===== src/rtl/ram_sp_arb_if.sv =====
// Client and RAM-side signals of the single-port RAM arbiter.
// The slave modport is the arbiter's view; the master modport is the surrounding logic's view.
interface ram_sp_arb_if #(
    parameter int D_WIDTH = 32,
    parameter int D_DEPTH = 64,
    parameter bit BYTE_EN = 1'b0
);
    localparam int AW   = $clog2(D_DEPTH);
    localparam int BE_W = BYTE_EN ? D_WIDTH / 8 : 1;

    logic                wr_valid_i;
    logic                wr_ready_o;
    logic [AW-1:0]       wr_addr_i;
    logic [D_WIDTH-1:0]  wr_data_i;
    logic [BE_W-1:0]     wr_byteen_i;
    logic                rd_req_valid_i;
    logic                rd_req_ready_o;
    logic [AW-1:0]       rd_addr_i;
    logic                rd_valid_o;
    logic                rd_ready_i;
    logic [D_WIDTH-1:0]  rd_data_o;
    logic                ram_wr_en_o;
    logic [D_WIDTH-1:0]  ram_wr_data_o;
    logic [BE_W-1:0]     ram_wr_byteen_o;
    logic [AW-1:0]       ram_rw_addr_o;
    logic                ram_rd_en_o;
    logic [D_WIDTH-1:0]  ram_rd_data_i;

    modport slave (
        input  wr_valid_i, wr_addr_i, wr_data_i, wr_byteen_i,
        input  rd_req_valid_i, rd_addr_i, rd_ready_i, ram_rd_data_i,
        output wr_ready_o, rd_req_ready_o, rd_valid_o, rd_data_o,
        output ram_wr_en_o, ram_wr_data_o, ram_wr_byteen_o, ram_rw_addr_o, ram_rd_en_o
    );

    modport master (
        output wr_valid_i, wr_addr_i, wr_data_i, wr_byteen_i,
        output rd_req_valid_i, rd_addr_i, rd_ready_i, ram_rd_data_i,
        input  wr_ready_o, rd_req_ready_o, rd_valid_o, rd_data_o,
        input  ram_wr_en_o, ram_wr_data_o, ram_wr_byteen_o, ram_rw_addr_o, ram_rd_en_o
    );
endinterface


===== src/rtl/ram_sp_arb.sv =====
// Arbitrates write and read requests onto one single-port RAM (1-cycle registered read)
// and returns read data through a 3-entry buffer guarded by a read credit counter.
module ram_sp_arb #(
    parameter int D_WIDTH = 32,
    parameter int D_DEPTH = 64,
    parameter bit BYTE_EN = 1'b0
) (
    input  logic        clk_i,
    input  logic        rst_i,
    ram_sp_arb_if.slave bus
);
    localparam int AW = $clog2(D_DEPTH);

    logic [1:0]         cnt_q, cnt_d;
    logic [1:0]         occ_q, occ_d;
    logic [1:0]         wr_ptr_q, wr_ptr_d;
    logic [1:0]         rd_ptr_q, rd_ptr_d;
    logic               pend_q, pend_d;
    logic               last_wr_q, last_wr_d;
    logic [AW-1:0]      addr_q, addr_d;
    logic [D_WIDTH-1:0] buf_q [3];
    logic [D_WIDTH-1:0] buf_d [3];

    logic wr_elig, rd_elig, gnt_wr, gnt_rd, pop;

    function automatic logic [1:0] ptr_inc(input logic [1:0] p);
        return (p == 2'd2) ? 2'd0 : p + 2'd1;
    endfunction

    // Grants are gated by reset so nothing reaches the RAM while rst_i is high.
    always_comb begin
        wr_elig = bus.wr_valid_i;
        rd_elig = bus.rd_req_valid_i && (cnt_q != 2'd3);
        gnt_wr  = !rst_i && wr_elig && (!rd_elig || !last_wr_q);
        gnt_rd  = !rst_i && rd_elig && !gnt_wr;
        pop     = (occ_q != 2'd0) && bus.rd_ready_i;
    end

    always_comb begin
        cnt_d     = cnt_q + {1'b0, gnt_rd} - {1'b0, pop};
        occ_d     = occ_q + {1'b0, pend_q} - {1'b0, pop};
        pend_d    = gnt_rd;
        wr_ptr_d  = pend_q ? ptr_inc(wr_ptr_q) : wr_ptr_q;
        rd_ptr_d  = pop ? ptr_inc(rd_ptr_q) : rd_ptr_q;
        last_wr_d = last_wr_q;
        addr_d    = addr_q;
        if (gnt_wr) begin
            last_wr_d = 1'b1;
            addr_d    = bus.wr_addr_i;
        end else if (gnt_rd) begin
            last_wr_d = 1'b0;
            addr_d    = bus.rd_addr_i;
        end
        buf_d = buf_q;
        if (pend_q) buf_d[wr_ptr_q] = bus.ram_rd_data_i;
    end

    always_comb begin
        bus.wr_ready_o      = gnt_wr;
        bus.rd_req_ready_o  = gnt_rd;
        bus.ram_wr_en_o     = gnt_wr;
        bus.ram_rd_en_o     = gnt_rd;
        bus.ram_rw_addr_o   = addr_d;
        bus.ram_wr_data_o   = bus.wr_data_i;
        bus.ram_wr_byteen_o = BYTE_EN ? bus.wr_byteen_i : '1;
        bus.rd_valid_o      = (occ_q != 2'd0);
        bus.rd_data_o       = (occ_q != 2'd0) ? buf_q[rd_ptr_q] : '0;
    end

    always_ff @(posedge clk_i or posedge rst_i) begin
        if (rst_i) begin
            cnt_q     <= '0;
            occ_q     <= '0;
            wr_ptr_q  <= '0;
            rd_ptr_q  <= '0;
            pend_q    <= 1'b0;
            last_wr_q <= 1'b0;
            addr_q    <= '0;
        end else begin
            cnt_q     <= cnt_d;
            occ_q     <= occ_d;
            wr_ptr_q  <= wr_ptr_d;
            rd_ptr_q  <= rd_ptr_d;
            pend_q    <= pend_d;
            last_wr_q <= last_wr_d;
            addr_q    <= addr_d;
        end
    end

    // Buffer payload needs no reset: it is only visible while occupancy is non-zero.
    always_ff @(posedge clk_i) begin
        buf_q <= buf_d;
    end
endmodule


===== src/flat_wrapper.sv =====
// flat-port wrapper written by rule: the top's interface ports become plain ports
module ram_sp_arb_flat 
#(
    parameter int D_WIDTH = 32,
    parameter int D_DEPTH = 64,
    parameter bit BYTE_EN = 1'b0
)
  (clk_i, rst_i, bus_wr_valid_i, bus_wr_addr_i, bus_wr_data_i, bus_wr_byteen_i, bus_rd_req_valid_i, bus_rd_addr_i, bus_rd_ready_i, bus_ram_rd_data_i, bus_wr_ready_o, bus_rd_req_ready_o, bus_rd_valid_o, bus_rd_data_o, bus_ram_wr_en_o, bus_ram_wr_data_o, bus_ram_wr_byteen_o, bus_ram_rw_addr_o, bus_ram_rd_en_o);
  ram_sp_arb_if #(.D_WIDTH(D_WIDTH), .D_DEPTH(D_DEPTH), .BYTE_EN(BYTE_EN)) bus_i ();
  input  logic clk_i;
  input  logic rst_i;
  input wire logic [$bits(bus_i.wr_valid_i)-1:0] bus_wr_valid_i;
  input wire logic [$bits(bus_i.wr_addr_i)-1:0] bus_wr_addr_i;
  input wire logic [$bits(bus_i.wr_data_i)-1:0] bus_wr_data_i;
  input wire logic [$bits(bus_i.wr_byteen_i)-1:0] bus_wr_byteen_i;
  input wire logic [$bits(bus_i.rd_req_valid_i)-1:0] bus_rd_req_valid_i;
  input wire logic [$bits(bus_i.rd_addr_i)-1:0] bus_rd_addr_i;
  input wire logic [$bits(bus_i.rd_ready_i)-1:0] bus_rd_ready_i;
  input wire logic [$bits(bus_i.ram_rd_data_i)-1:0] bus_ram_rd_data_i;
  output wire logic [$bits(bus_i.wr_ready_o)-1:0] bus_wr_ready_o;
  output wire logic [$bits(bus_i.rd_req_ready_o)-1:0] bus_rd_req_ready_o;
  output wire logic [$bits(bus_i.rd_valid_o)-1:0] bus_rd_valid_o;
  output wire logic [$bits(bus_i.rd_data_o)-1:0] bus_rd_data_o;
  output wire logic [$bits(bus_i.ram_wr_en_o)-1:0] bus_ram_wr_en_o;
  output wire logic [$bits(bus_i.ram_wr_data_o)-1:0] bus_ram_wr_data_o;
  output wire logic [$bits(bus_i.ram_wr_byteen_o)-1:0] bus_ram_wr_byteen_o;
  output wire logic [$bits(bus_i.ram_rw_addr_o)-1:0] bus_ram_rw_addr_o;
  output wire logic [$bits(bus_i.ram_rd_en_o)-1:0] bus_ram_rd_en_o;
  assign bus_i.wr_valid_i = bus_wr_valid_i;
  assign bus_i.wr_addr_i = bus_wr_addr_i;
  assign bus_i.wr_data_i = bus_wr_data_i;
  assign bus_i.wr_byteen_i = bus_wr_byteen_i;
  assign bus_i.rd_req_valid_i = bus_rd_req_valid_i;
  assign bus_i.rd_addr_i = bus_rd_addr_i;
  assign bus_i.rd_ready_i = bus_rd_ready_i;
  assign bus_i.ram_rd_data_i = bus_ram_rd_data_i;
  assign bus_wr_ready_o = bus_i.wr_ready_o;
  assign bus_rd_req_ready_o = bus_i.rd_req_ready_o;
  assign bus_rd_valid_o = bus_i.rd_valid_o;
  assign bus_rd_data_o = bus_i.rd_data_o;
  assign bus_ram_wr_en_o = bus_i.ram_wr_en_o;
  assign bus_ram_wr_data_o = bus_i.ram_wr_data_o;
  assign bus_ram_wr_byteen_o = bus_i.ram_wr_byteen_o;
  assign bus_ram_rw_addr_o = bus_i.ram_rw_addr_o;
  assign bus_ram_rd_en_o = bus_i.ram_rd_en_o;
  ram_sp_arb #(.D_WIDTH(D_WIDTH), .D_DEPTH(D_DEPTH), .BYTE_EN(BYTE_EN)) u_core (.clk_i(clk_i), .rst_i(rst_i), .bus(bus_i));
endmodule

===== config.mk =====
export PLATFORM = ihp-sg13g2
export DESIGN_NAME = ram_sp_arb_flat
export DESIGN_NICKNAME = d
export VERILOG_FILES = /design/src/rtl/ram_sp_arb_if.sv /design/src/rtl/ram_sp_arb.sv /design/src/flat_wrapper.sv
export SDC_FILE = /design/constraint.sdc
export NUM_CORES = 1
export LEC_CHECK = 0
export ABC_AREA = 0
export BUFFER_PORTS_ARGS = -buffer_cell sg13g2_buf_4
export CORE_ASPECT_RATIO = 1.75
export CORE_MARGIN = 25
export CORE_UTILIZATION = 58
export CTS_CLUSTER_DIAMETER = 120
export CTS_CLUSTER_SIZE = 8
export DETAILED_ROUTE_END_ITERATION = 7
export GPL_TIMING_DRIVEN = 0
export PLACE_DENSITY_LB_ADDON = 0.08
export SKIP_LAST_GASP = 1
export SLEW_MARGIN = 20
export SYNTH_ARGS = -nofsm -noshare
export SYNTH_HDL_FRONTEND = slang
export SYNTH_SLANG_ARGS = --single-unit

===== constraint.sdc =====
create_clock -name clk_i -period 2.24 [get_ports clk_i]
set_input_delay 0 -clock clk_i [delete_from_list [all_inputs] [get_ports clk_i]]
set_output_delay 0 -clock clk_i [all_outputs]
set_load 0.01 [all_outputs]

# After elaboration in Yosys (flattened, before gate mapping)
# Cells that the tools add are included.
[op_classes] add_sub_neg=6 mul=0 div_mod_pow=0 n_lt_le_gt_ge=3 eq_ne=3 shifts=0 muxes=13 bitwise_logic=2 n_reduce_logical=14
[ops] op="two-way mux 32 bit" count=4
[ops] op="bitwise mux 96 bit" count=1
[ops] op="binary-select mux 32 bit (select 2 bit)" count=1
[ops] op="demux 32 bit (select 2 bit)" count=1
[ops] op="two-way mux 6 bit" count=2
[ops] op="logical AND 1 bit" count=7
[ops] op=">= comparator 3 bit, second input constant" count=2
[ops] op="inverter 2 -> 3 bit" count=2
[ops] op="adder 2 x 1 -> 2 bit" count=2
[ops] op="adder 2 x 1 -> 2 bit, second input constant" count=2
[ops] op="== test 2 bit, second input constant" count=2
[ops] op="logical NOT 1 bit" count=4
[ops] op="two-way mux 2 bit" count=2
[ops] op="nonzero test 2 bit" count=2
[ops] op="subtractor 2 x 1 -> 2 bit" count=2
[ops] op="less-than comparator 3 x 1 -> 1 bit, second input constant" count=1
[ops] op="two-way mux 1 bit" count=2
[ops] op="inequality test 2 bit, second input constant" count=1
[ops] op="logical OR 1 bit" count=1
[totals] regBits=112 latch_bits=0 mem_bits_rw=0 romBits=0 input_bits=82 output_inout_bits=76 word_cells=51 memories=0

# Longest topological paths before layout
# Gate-level depths: netlist (run 1).
[depth] word_depth=9 mapped_depth=6 mapped_depth_nobuf=4

# Least setup slack after synthesis (run 1)
# No wires, ideal clock.
[synth_timing] path_kind="reg2reg" from="register u_core.pend_q" to="register u_core.buf_q[66] in the netlist's numbering" setup_ps=122 t_arrival_ps=785 t_required_ps=2118 slack_ps=1333 stages_incl_launch_ff=7 path_buffers=3 synth_period_minus_slack_ps=907 cell_sequence="dfrbpq_1 -> buf_8 -> nor2b_2 -> nor2b_2 -> buf_8 -> buf_16 -> mux2_1"
[synth_lines] element="start: declaration" line="ram_sp_arb.sv:18" source="logic pend_q, pend_d;"
[synth_lines] element="start signal: assignment" line="ram_sp_arb.sv:84" source="pend_q <= pend_d;"
[synth_lines] element="end signal: assignment" line="ram_sp_arb.sv:92" source="buf_q <= buf_d;"
[synth_lines] element="end: declaration" line="ram_sp_arb.sv:21" source="logic [D_WIDTH-1:0] buf_q [3];"

# Final worst setup path (run 1)
[layout_timing] from="register u_core.rd_ptr_q[0]" to="output port bus_rd_data_o[5]"
[layout_via] elab_chain_cells=5
[layout_rtl] element="start: declaration" line="ram_sp_arb.sv:17" source="logic [1:0] rd_ptr_q, rd_ptr_d;"
[layout_rtl] element="start signal: assignment" line="ram_sp_arb.sv:83" source="rd_ptr_q <= rd_ptr_d;"
[layout_rtl] element="inverter 2 -> 3 bit (implied by the code)" line="ram_sp_arb.sv:67" source="bus.rd_data_o = (occ_q != 2'd0) ? buf_q[rd_ptr_q] : '0;"
[layout_rtl] element="binary-select mux 32 bit (select 2 bit)" line="ram_sp_arb.sv:67"
[layout_rtl] element="two-way mux 32 bit (implied by the code) (2 in series)" line="ram_sp_arb.sv:67"
[layout_rtl] element="two-way mux 32 bit" line="ram_sp_arb.sv:67"
[layout_rtl] element="end: declaration" line="flat_wrapper.sv:23" source="output wire logic [$bits(bus_i.rd_data_o)-1:0] bus_rd_data_o;"
# Every way passes these cells. The select of a mux whose other input is x is not followed.

==> results.sh, run 1 <==
export IMPL_status="finished, violations left"
export IMPL_violations="max-fanout violations"
export IMPL_setup_viol=0
export IMPL_postLayoutCellArea_um2=14000
export IMPL_fanout_violations=1
export IMPL_crit_arrival_ns=1.71
export IMPL_clk_pin_slew_ns=0.03
export IMPL_final_max_slew_viol_count=0
export IMPL_postRouteAntennaNets=0
export IMPL_grt_setup_unrepaired="no"
export IMPL_relSlewSlack_pct=88.1
export IMPL_htree_levels=4
export IMPL_slowest_delay_ns=0.26
export IMPL_drtIter0Drc=204
export IMPL_cts_hold_buf=46
export IMPL_worstPathCellList="buf_4 > buf_1 > buf_4 > buf_1 > mux2_1 > a22oi_1 > nor2_1 > buf_4"
export IMPL_initial_utilization_pct=59.2
export IMPL_synth_top_area_share_pct=55.7
export IMPL_clk_latency_ns=0.30
export IMPL_utilization_pct=84.2
export IMPL_antenna_cells=0
export IMPL_vdd_drop_max_mv=7.90
export IMPL_syn_area_um2=9860
export IMPL_yosysSeqAreaShare_pct=55.7
export IMPL_grt_max_degree=17
export IMPL_cts_tree="done"
export IMPL_hold_violations=0
export IMPL_cp_data_required_time_ns=2.24
export IMPL_finalPower_w=0.00857
export IMPL_die_height_um=222
export IMPL_dpl_cell_area_um2=12500
export IMPL_synth_compound_area_share_pct=4.99
export IMPL_ys_ff_latch=112
export IMPL_max_freq_mhz=586
export IMPL_cts_sinks=112
export IMPL_final_fill_count=542
export IMPL_place_congestion=0.647
export IMPL_avgSynthCellArea_um2=22.6
export IMPL_final_common_cell="mux2_1"
export IMPL_crit_type="flip-flop to output pin"
export IMPL_totalWireLength_um=23200
export IMPL_drive_above_1_share_pct=22.8
export IMPL_syn_inst=436
export IMPL_numCtsBuffers=17
export IMPL_syn_to_final_growth_pct=42.3
export IMPL_gr_total_overflow=0
export IMPL_grt_usage_pct=9.85
export IMPL_synth_comb_area_leader="multiplexers"
export IMPL_critical_path_top_delay_family="buffers and inverters"
export IMPL_wl_per_cell_um=31.2
export IMPL_yosys_warnings=1
export IMPL_yosys_top_cells_area="dfrbpq_1, mux2_1, a22oi_1"
export IMPL_clock_skew_ns=0.00588
export IMPL_dp_final_hpwl_um=17400
export IMPL_finalCritPeriodShare_pct=76.1
export IMPL_place_inst=681
export IMPL_power_density_nw_per_um2=611
export IMPL_path_buf_inv=5
export IMPL_nets=828
export IMPL_cp_end_kind="output pin"
export IMPL_seq_area_um2=5490
export IMPL_yosysTopAreaCell="dfrbpq_1"
export IMPL_period_needed_ns=1.71
export IMPL_crit_path_start_kind="flip-flop"
export IMPL_remaining_drc_errors=0
export IMPL_cts_root_buf="buf_8"
export IMPL_taps=0
export IMPL_fp_dieW_um=149
export IMPL_final_cell_mix="mux2_1, buf_4, dfrbpq_1"
export IMPL_leakage_nw=312
export IMPL_vias_per_cell=5.63
export IMPL_final_cells=744
export IMPL_post_cts_resized=0
export IMPL_multiInputGateArea_um2=3470
export IMPL_dr_pass1_iters=4
export IMPL_core_area_um2=16700
export IMPL_synth_xor_area_share_pct=0.442
export IMPL_tns_ns=0
export IMPL_worst_slew_pin_slew_ns=0.299
export IMPL_clock_path_buffers=2
export IMPL_synthMuxAreaShare_pct=24.8
export IMPL_postCtsSetupBuffers=0
export IMPL_critPathMaxFanout=8
export IMPL_first_global_vias=4571
export IMPL_vias=4189
export IMPL_rows=45
export IMPL_grt_pass1_wl_um=34800
export IMPL_antenna_found_initial=0
export IMPL_cpMaxStageDelayCell="buf_1"
export IMPL_cp_common_cell="buf_4"
export IMPL_io_pins=158
export IMPL_yosys_area_share_simple_pct=4.88
export IMPL_die_area_um2=33100
export IMPL_yosysUniqueCellTypes=27
export IMPL_max_cap_violations=0
export IMPL_reg2reg_slack_ns=0.69
export IMPL_hp_class="primary input to output pin"
export IMPL_portBuffers=123
-- flip-flops by register name, indices dropped and copies added (netlist names) --
| name | count |
|---|---|
| u_core.occ_q | 2 |
| u_core.addr_q | 6 |
| u_core.rd_ptr_q | 2 |
| u_core.last_wr_q | 1 |
| u_core.pend_q | 1 |
| u_core.buf_q | 96 |
| u_core.wr_ptr_q | 2 |
| u_core.cnt_q | 2 |
-- through the flow --
step	setup slack [ns]	hold slack (ns)
after floorplan	1.33	0.0669
after global placement	1.22	0.126
after detailed placement	0.829	0.126
after CTS	0.503	0.127
after global routing	0.406	0.129
final	0.534	0.125
-- logic make-up after synthesis --
family | count (synthesis)
DFF | 112
AOI/OAI and AO/OA | 46
xor gates and xnor gates | 3
buffers and inverters | 81
other | 1
and+or+nand+nor | 58
muxes | 135
-- cells in the mapped netlist, drive strengths merged --
cell type and instances:
a21o 2, a21oi 2, a22oi 38, and2 1, and3 2, buf 65
dfrbpq 112, inv 16, mux2 135, nand2 6, nand2b 4, nand3 2
nand3b 1, nor2 35, nor2b 5, nor3 1, o21ai 4, or2 1
tiehi 1, xnor2 3
-- layer usage --
layer / global-route usage [%] / wire length, um
Metal2: 26.4 / 13000
Metal3: 14.3 / 9560
Metal5: 0 / 0
Metal4: 0.211 / 667
-- cell type report --
type                    count  area share [%]
tie cells                  97            5.02
repair buffers            195            19.4
clock buffers              17            5.34
plain buffers              65            5.77
inverters                  16           0.634
multi-input cells         242            24.7
flip-flops and latches    112            39.1
-- power breakdown --
group | total [W] | internal (W) | switching (W)
sequential | 0.00437 | 0.00402 | 0.000342
clock | 0.00162 | 0.00107 | 0.000553
combinational | 0.00259 | 0.00155 | 0.00104
total | 0.00857 | 0.00664 | 0.00193
-- path summary, 6_finish.rpt --
check | start | end | depth (start not counted)
worst max register to register | u_core.cnt_q[1]$_DFF_PP0_ | u_core.addr_q[1]$_DFF_PP0_ | 7
worst max-delay path | u_core.rd_ptr_q[0]$_DFFE_PP0P_ | bus_rd_data_o[5] | 8
worst min register to register | u_core.cnt_q[1]$_DFF_PP0_ | u_core.cnt_q[1]$_DFF_PP0_ | 1
worst min-delay path | bus_wr_data_i[30] | bus_ram_wr_data_o[30] | 2
max in group asynchronous | rst_i | u_core.cnt_q[0]$_DFF_PP0_ | 5
min in group asynchronous | rst_i | u_core.wr_ptr_q[0]$_DFFE_PP0P_ | 3
(Power assumes the default switching activity.)
==> inputs of run 2 (changes only) <==
--- a/config.mk
+++ b/config.mk
@@ -9,7 +9,7 @@
 export BUFFER_PORTS_ARGS = -buffer_cell sg13g2_buf_4
 export CORE_ASPECT_RATIO = 1.75
 export CORE_MARGIN = 25
-export CORE_UTILIZATION = 58
+export CORE_UTILIZATION = 48
 export CTS_CLUSTER_DIAMETER = 120
 export CTS_CLUSTER_SIZE = 8
 export DETAILED_ROUTE_END_ITERATION = 7
==> constraint.sdc (replaced) <==
create_clock -name clk_i -period 1.48 [get_ports clk_i]
set_input_delay 0 -clock clk_i [delete_from_list [all_inputs] [get_ports clk_i]]
set_output_delay 0 -clock clk_i [all_outputs]
set_load 0.01 [all_outputs]
==> results.sh, run 2 (synthesized netlist as in run 1, its figures left out) <==
export IMPL_p_switching_w=0.00280
export IMPL_antenna_cells=0
export IMPL_grt_max_degree=17
export IMPL_dr_pass1_iters=4
export IMPL_period_needed_ns=1.38
export IMPL_intPower_w=0.0101
export IMPL_clk_pin_slew_ns=0.03
export IMPL_place_congestion=0.568
export IMPL_totalWireLength_um=21200
export IMPL_netSwitchingFraction_pct=21.8
export IMPL_wl_metal2_um=11000
export IMPL_clk_latency_ns=0.30
export IMPL_vias=3944
export IMPL_cp_end_kind="output pin"
export IMPL_htree_levels=4
export IMPL_vias_per_cell=5.27
export IMPL_reg_top3="u_core.buf_q x96, u_core.addr_q x6"
export IMPL_cts_sinks=112
export IMPL_antenna_found_initial=0
export IMPL_worst_slew_pin_slew_ns=0.301
export IMPL_hp_start="bus_wr_valid_i"
export IMPL_violations="max-fanout violations"
export IMPL_seqPwrFrac_pct=51.1
export IMPL_cts_root_buf="buf_8"
export IMPL_clockPowerShare_pct=19.1
export IMPL_grt_usage_pct=7.71
export IMPL_finalCritPeriodShare_pct=93.3
export IMPL_io_pins=158
export IMPL_largest_register_ff_count=96
export IMPL_gr_total_overflow=0
export IMPL_fp_dieW_um=158
export IMPL_hp_class="primary input to flip-flop"
export IMPL_finalPower_w=0.0129
export IMPL_grt_pass1_wl_um=32000
export IMPL_status="finished, violations left"
export IMPL_drtIter0Drc=148
export IMPL_grt_setup_unrepaired="no"
export IMPL_max_freq_mhz=724
export IMPL_r2r_start="u_core.pend_q$_DFF_PP0_"
export IMPL_die_height_um=240
export IMPL_numCtsBuffers=17
export IMPL_die_area_um2=37900
export IMPL_tns_ns=0
export IMPL_taps=0
export IMPL_remaining_drc_errors=0
export IMPL_clock_path_buffers=2
export IMPL_critPathMaxFanout=8
export IMPL_largest_register="u_core.buf_q"
export IMPL_drive_above_1_share_pct=24.1
export IMPL_hold_violations=0
export IMPL_dp_final_hpwl_um=16600
export IMPL_rr_worst_depth=7
export IMPL_portBuffers=123
export IMPL_relSlewSlack_pct=88.0
export IMPL_crit_arrival_ns=1.38
export IMPL_syn_to_final_growth_pct=43.1
export IMPL_nets=832
export IMPL_final_max_slew_viol_count=0
export IMPL_crit_path_start_kind="flip-flop"
export IMPL_postRouteAntennaNets=0
export IMPL_final_common_cell="buf_4"
export IMPL_initial_utilization_pct=49.5
export IMPL_cts_tree="done"
export IMPL_max_cap_violations=0
export IMPL_wl_per_cell_um=28.4
export IMPL_vdd_drop_max_mv=14.3
export IMPL_fanout_violations=1
export IMPL_cp_data_required_time_ns=1.48
export IMPL_leakage_nw=493
export IMPL_first_global_vias=4446
export IMPL_clock_skew_ns=0.00396
export IMPL_wl_metal4_um=223
export IMPL_combPwrFrac_pct=29.8
export IMPL_hold_path_depth=4
export IMPL_power_density_nw_per_um2=911
export IMPL_final_fill_count=883
export IMPL_crit_type="flip-flop to output pin"
export IMPL_final_cell_mix="buf_4, mux2_1, dfrbpq_1"
export IMPL_cp_startpoint="u_core.cnt_q[1]$_DFF_PP0_"
export IMPL_dr_wl_metal3_um=10000
export IMPL_setup_viol=0
export IMPL_rows=49
export IMPL_core_area_um2=19900
-- run 2: changes by cell type in the layout (fill, tap and decap cells not counted) --
cell / change
nor2_2: +1
nor2_1: -1
buf_4: +5
buf_1: -5
buf_2: +4
-- run 2: per-stage QoR --
| step | cell area (um2) | util [%] | hold WS (ns) | worst slack (ns) | instances |
|---|---|---|---|---|---|
| after floorplan | 10600 | - | 0.0669 | 0.573 | 532 |
| after global placement | 12300 | 62.0 | 0.126 | 0.412 | 655 |
| after detailed placement | 12500 | 63.0 | 0.126 | 0.113 | 682 |
| after CTS | 14100 | 70.7 | 0.0153 | 0.00288 | 748 |
| after global routing | 14100 | 70.8 | 0.0245 | 0.000162 | 748 |
| final | 14100 | 70.8 | 0.0248 | 0.0989 | 748 |
-- run 2: power by group through the flow --
stage	clock (W)	sequential, W	combinational, W
2_1_floorplan	0	0.00644	0.00248
3_3_place_gp	0	0.00655	0.00356
3_5_place_dp	0	0.00662	0.00369
4_1_cts	0.00249	0.00658	0.00383
5_1_grt	0.00258	0.00668	0.00417
6_report	0.00245	0.00657	0.00383
-- run 2: path summary, 6_finish.rpt --
| check | slack (ns) | end |
|---|---|---|
| min in group asynchronous | 0.10 | u_core.wr_ptr_q[0]$_DFFE_PP0P_ |
| max reg2reg | 0.19 | u_core.buf_q[75]$_DFFE_PP_ |
| min reg2reg | 0.29 | u_core.cnt_q[1]$_DFF_PP0_ |
| max | 0.1 | bus_ram_rw_addr_o[3] |
| min | 0.02 | u_core.pend_q$_DFF_PP0_ |
| max in group asynchronous | 1.08 | u_core.addr_q[1]$_DFF_PP0_ |
-- run 2: critical path, cell delays in order (launching register included) --
cell	delay [ns]
dfrbpq_1	0.19
nand2_1	0.10
nand3_1	0.07
and3_1	0.13
buf_4	0.09
buf_1	0.19
mux2_1	0.22
buf_4	0.09
-- run 2: cell type report --
class	instances	area [um2]	share of cell area (%)
Timing Repair Buffer	199	2800	19.8
Multi-Input combinational cell	242	3470	24.6
Inverter	16	88.9	0.630
Clock buffer	17	749	5.31
Sequential cell	112	5490	38.9
Tie cell	97	704	4.99
Buffer	65	809	5.74
-- run 2: routing by layer --
metal	GRT usage (%)	share of wire (%)	up-vias
Metal1	-	-	2105
Metal2	18.9	52	1797
Metal3	12.5	47	40
Metal4	0	1.1	2
Metal5	0	0.033	-
-- run 2: repair_timing --
action                     CTS  global route
hold endpoints to repair   105             0
setup buffers                3             0
setup endpoints to repair   27            25
hold buffers                46             0
pin swaps                    1             0
resized for setup            5             8
gates cloned                 0             0
==> inputs of run 3 (changes only) <==
==> constraint.sdc (replaced) <==
create_clock -name clk_i -period 1.48 [get_ports clk_i]
set_input_delay 0 -clock clk_i [delete_from_list [all_inputs] [get_ports clk_i]]
set_output_delay 0 -clock clk_i [all_outputs]
set_load 0.02 [all_outputs]
==> results.sh, run 3 (synthesized netlist as in run 1, its figures left out) <==
export IMPL_hold_violations=0
export IMPL_clk_latency_ns=0.30
export IMPL_critical_path_top_delay_family="buffers and inverters"
export IMPL_combPwrFrac_pct=30.7
export IMPL_reg_top3="u_core.buf_q x96, u_core.addr_q x6"
export IMPL_crit_arrival_ns=1.39
export IMPL_max_cap_violations=0
export IMPL_crit_type="flip-flop to output pin"
export IMPL_relSlewSlack_pct=88.0
export IMPL_cp_common_cell="buf_4"
export IMPL_drive_above_1_share_pct=24.2
export IMPL_syn_to_final_growth_pct=43.0
export IMPL_setup_viol=0
export IMPL_taps=0
export IMPL_antenna_found_initial=0
export IMPL_dp_final_hpwl_um=16600
export IMPL_power_density_nw_per_um2=923
export IMPL_cpMaxStageDelayCell="mux2_1"
export IMPL_die_area_um2=37900
export IMPL_status="finished, violations left"
export IMPL_final_cell_mix="buf_4, mux2_1, dfrbpq_1"
export IMPL_io_pins=158
export IMPL_finalCritPeriodShare_pct=94.0
export IMPL_worst_slew_pin_slew_ns=0.301
export IMPL_cp_data_required_time_ns=1.48
export IMPL_vdd_drop_max_mv=14.3
export IMPL_vias_per_cell=5.26
export IMPL_reg2reg_slack_ns=0.19
export IMPL_antenna_cells=0
export IMPL_cts_sinks=112
export IMPL_totalWireLength_um=21200
export IMPL_cp_end_kind="output pin"
export IMPL_crit_path_start_kind="flip-flop"
export IMPL_place_congestion=0.568
export IMPL_seq_area_um2=5490
export IMPL_violations="max-fanout violations"
export IMPL_largest_register_ff_count=96
export IMPL_period_needed_ns=1.39
export IMPL_cts_tree="done"
export IMPL_worstPathCellList="nand2_1 > nand3_1 > and3_1 > buf_4 > buf_1 > mux2_1 > buf_4"
export IMPL_vias=3938
export IMPL_largest_register="u_core.buf_q"
export IMPL_final_max_slew_viol_count=0
export IMPL_multiInputGateArea_um2=3470
export IMPL_rows=49
export IMPL_grt_max_degree=17
export IMPL_slowest_delay_ns=0.22
export IMPL_leakage_nw=494
export IMPL_netSwitchingFraction_pct=22.8
export IMPL_clock_skew_ns=0.00553
export IMPL_postRouteAntennaNets=0
export IMPL_drtIter0Drc=163
export IMPL_grt_usage_pct=7.71
export IMPL_cts_root_buf="buf_8"
export IMPL_tns_ns=0
export IMPL_portBuffers=123
export IMPL_dr_pass1_iters=4
export IMPL_fp_dieW_um=158
export IMPL_remaining_drc_errors=0
export IMPL_intPower_w=0.0101
export IMPL_seqPwrFrac_pct=50.5
export IMPL_path_buf_inv=3
export IMPL_gr_total_overflow=0
export IMPL_grt_pass1_wl_um=32000
export IMPL_final_common_cell="buf_4"
export IMPL_numCtsBuffers=17
export IMPL_critPathMaxFanout=8
export IMPL_fanout_violations=1
export IMPL_die_height_um=240
export IMPL_finalPower_w=0.0130
export IMPL_clockPowerShare_pct=18.8
export IMPL_final_fill_count=886
export IMPL_wl_per_cell_um=28.4
export IMPL_initial_utilization_pct=49.5
export IMPL_grt_setup_unrepaired="no"
export IMPL_clock_path_buffers=2
export IMPL_first_global_vias=4445
export IMPL_htree_levels=4
export IMPL_core_area_um2=19900
export IMPL_max_freq_mhz=719
export IMPL_clk_pin_slew_ns=0.03
export IMPL_p_switching_w=0.00297
export IMPL_hp_class="primary input to flip-flop"
export IMPL_nets=832
[run 3: changes by cell type in the layout (fill, tap and decap cells not counted)]
cell | before | now
nor2_1 | 32 | 31
buf_4 | 138 | 136
buf_2 | 6 | 8
nor2_2 | 3 | 4
[run 3: final timing paths]
kind | cells after the start | to | startpoint
max in group asynchronous | 4 | u_core.addr_q[1]$_DFF_PP0_ | rst_i
max | 7 | bus_ram_rw_addr_o[3] | u_core.cnt_q[1]$_DFF_PP0_
min in group asynchronous | 3 | u_core.wr_ptr_q[0]$_DFFE_PP0P_ | rst_i
min | 4 | u_core.pend_q$_DFF_PP0_ | bus_wr_valid_i
max reg2reg | 7 | u_core.buf_q[75]$_DFFE_PP_ | u_core.pend_q$_DFF_PP0_
min reg2reg | 1 | u_core.cnt_q[1]$_DFF_PP0_ | u_core.cnt_q[1]$_DFF_PP0_
[run 3: cell type report]
class	count	share of cell area, %
inverters	16	0.631
plain buffers	65	5.74
flip-flops and latches	112	38.9
clock buffers	17	5.31
repair buffers	199	19.8
multi-input cells	242	24.6
tie cells	97	4.99
[run 3: power groups by stage]
| stage | Combinational, W | Clock (W) | Sequential [W] |
|---|---|---|---|
| 3_3_place_gp | 0.00373 | 0 | 0.00655 |
| 3_5_place_dp | 0.00387 | 0 | 0.00662 |
| 5_1_grt | 0.00434 | 0.00258 | 0.00668 |
| 6_report | 0.00400 | 0.00245 | 0.00658 |
| 2_1_floorplan | 0.00266 | 0 | 0.00644 |
| 4_1_cts | 0.00401 | 0.00249 | 0.00658 |
[run 3: through the flow]
step	setup slack [ns]	util (%)	std cells	hold WS, ns	area (um2)
floorplan	0.547	-	532	0.0914	10600
global placement	0.412	62.0	655	0.133	12300
detailed placement	0.106	63.0	682	0.133	12500
CTS	0.00625	70.7	748	0.0153	14100
global route	0.00441	70.8	748	0.0245	14100
finish	0.0887	70.8	748	0.0295	14100
[run 3: routing by layer]
| metal | vias to the layer above | GRT usage [%] | routed length [um] |
|---|---|---|---|
| Metal5 | - | 0 | 7 |
| Metal3 | 34 | 12.5 | 10000 |
| Metal4 | 3 | 0 | 189 |
| Metal1 | 2106 | - | - |
| Metal2 | 1795 | 18.9 | 11000 |
[run 3: repair_timing]
item | 4_1_cts | 5_1_grt
endpoints found under the hold margin | 105 | 0
setup buffers | 3 | 0
pin swaps | 1 | 0
endpoints found under the setup margin | 27 | 24
hold buffers | 46 | 0
cloned | 0 | 0
resized for setup | 6 | 6
[run 3: worst reg2reg max path, delay by kind of cell (launching register included)]
kind / cells / stage delay [ns]
AND/OR/NAND/NOR: 2 / 0.23
buffers and inverters: 4 / 0.52
flip-flops: 1 / 0.19
multiplexers: 1 / 0.22
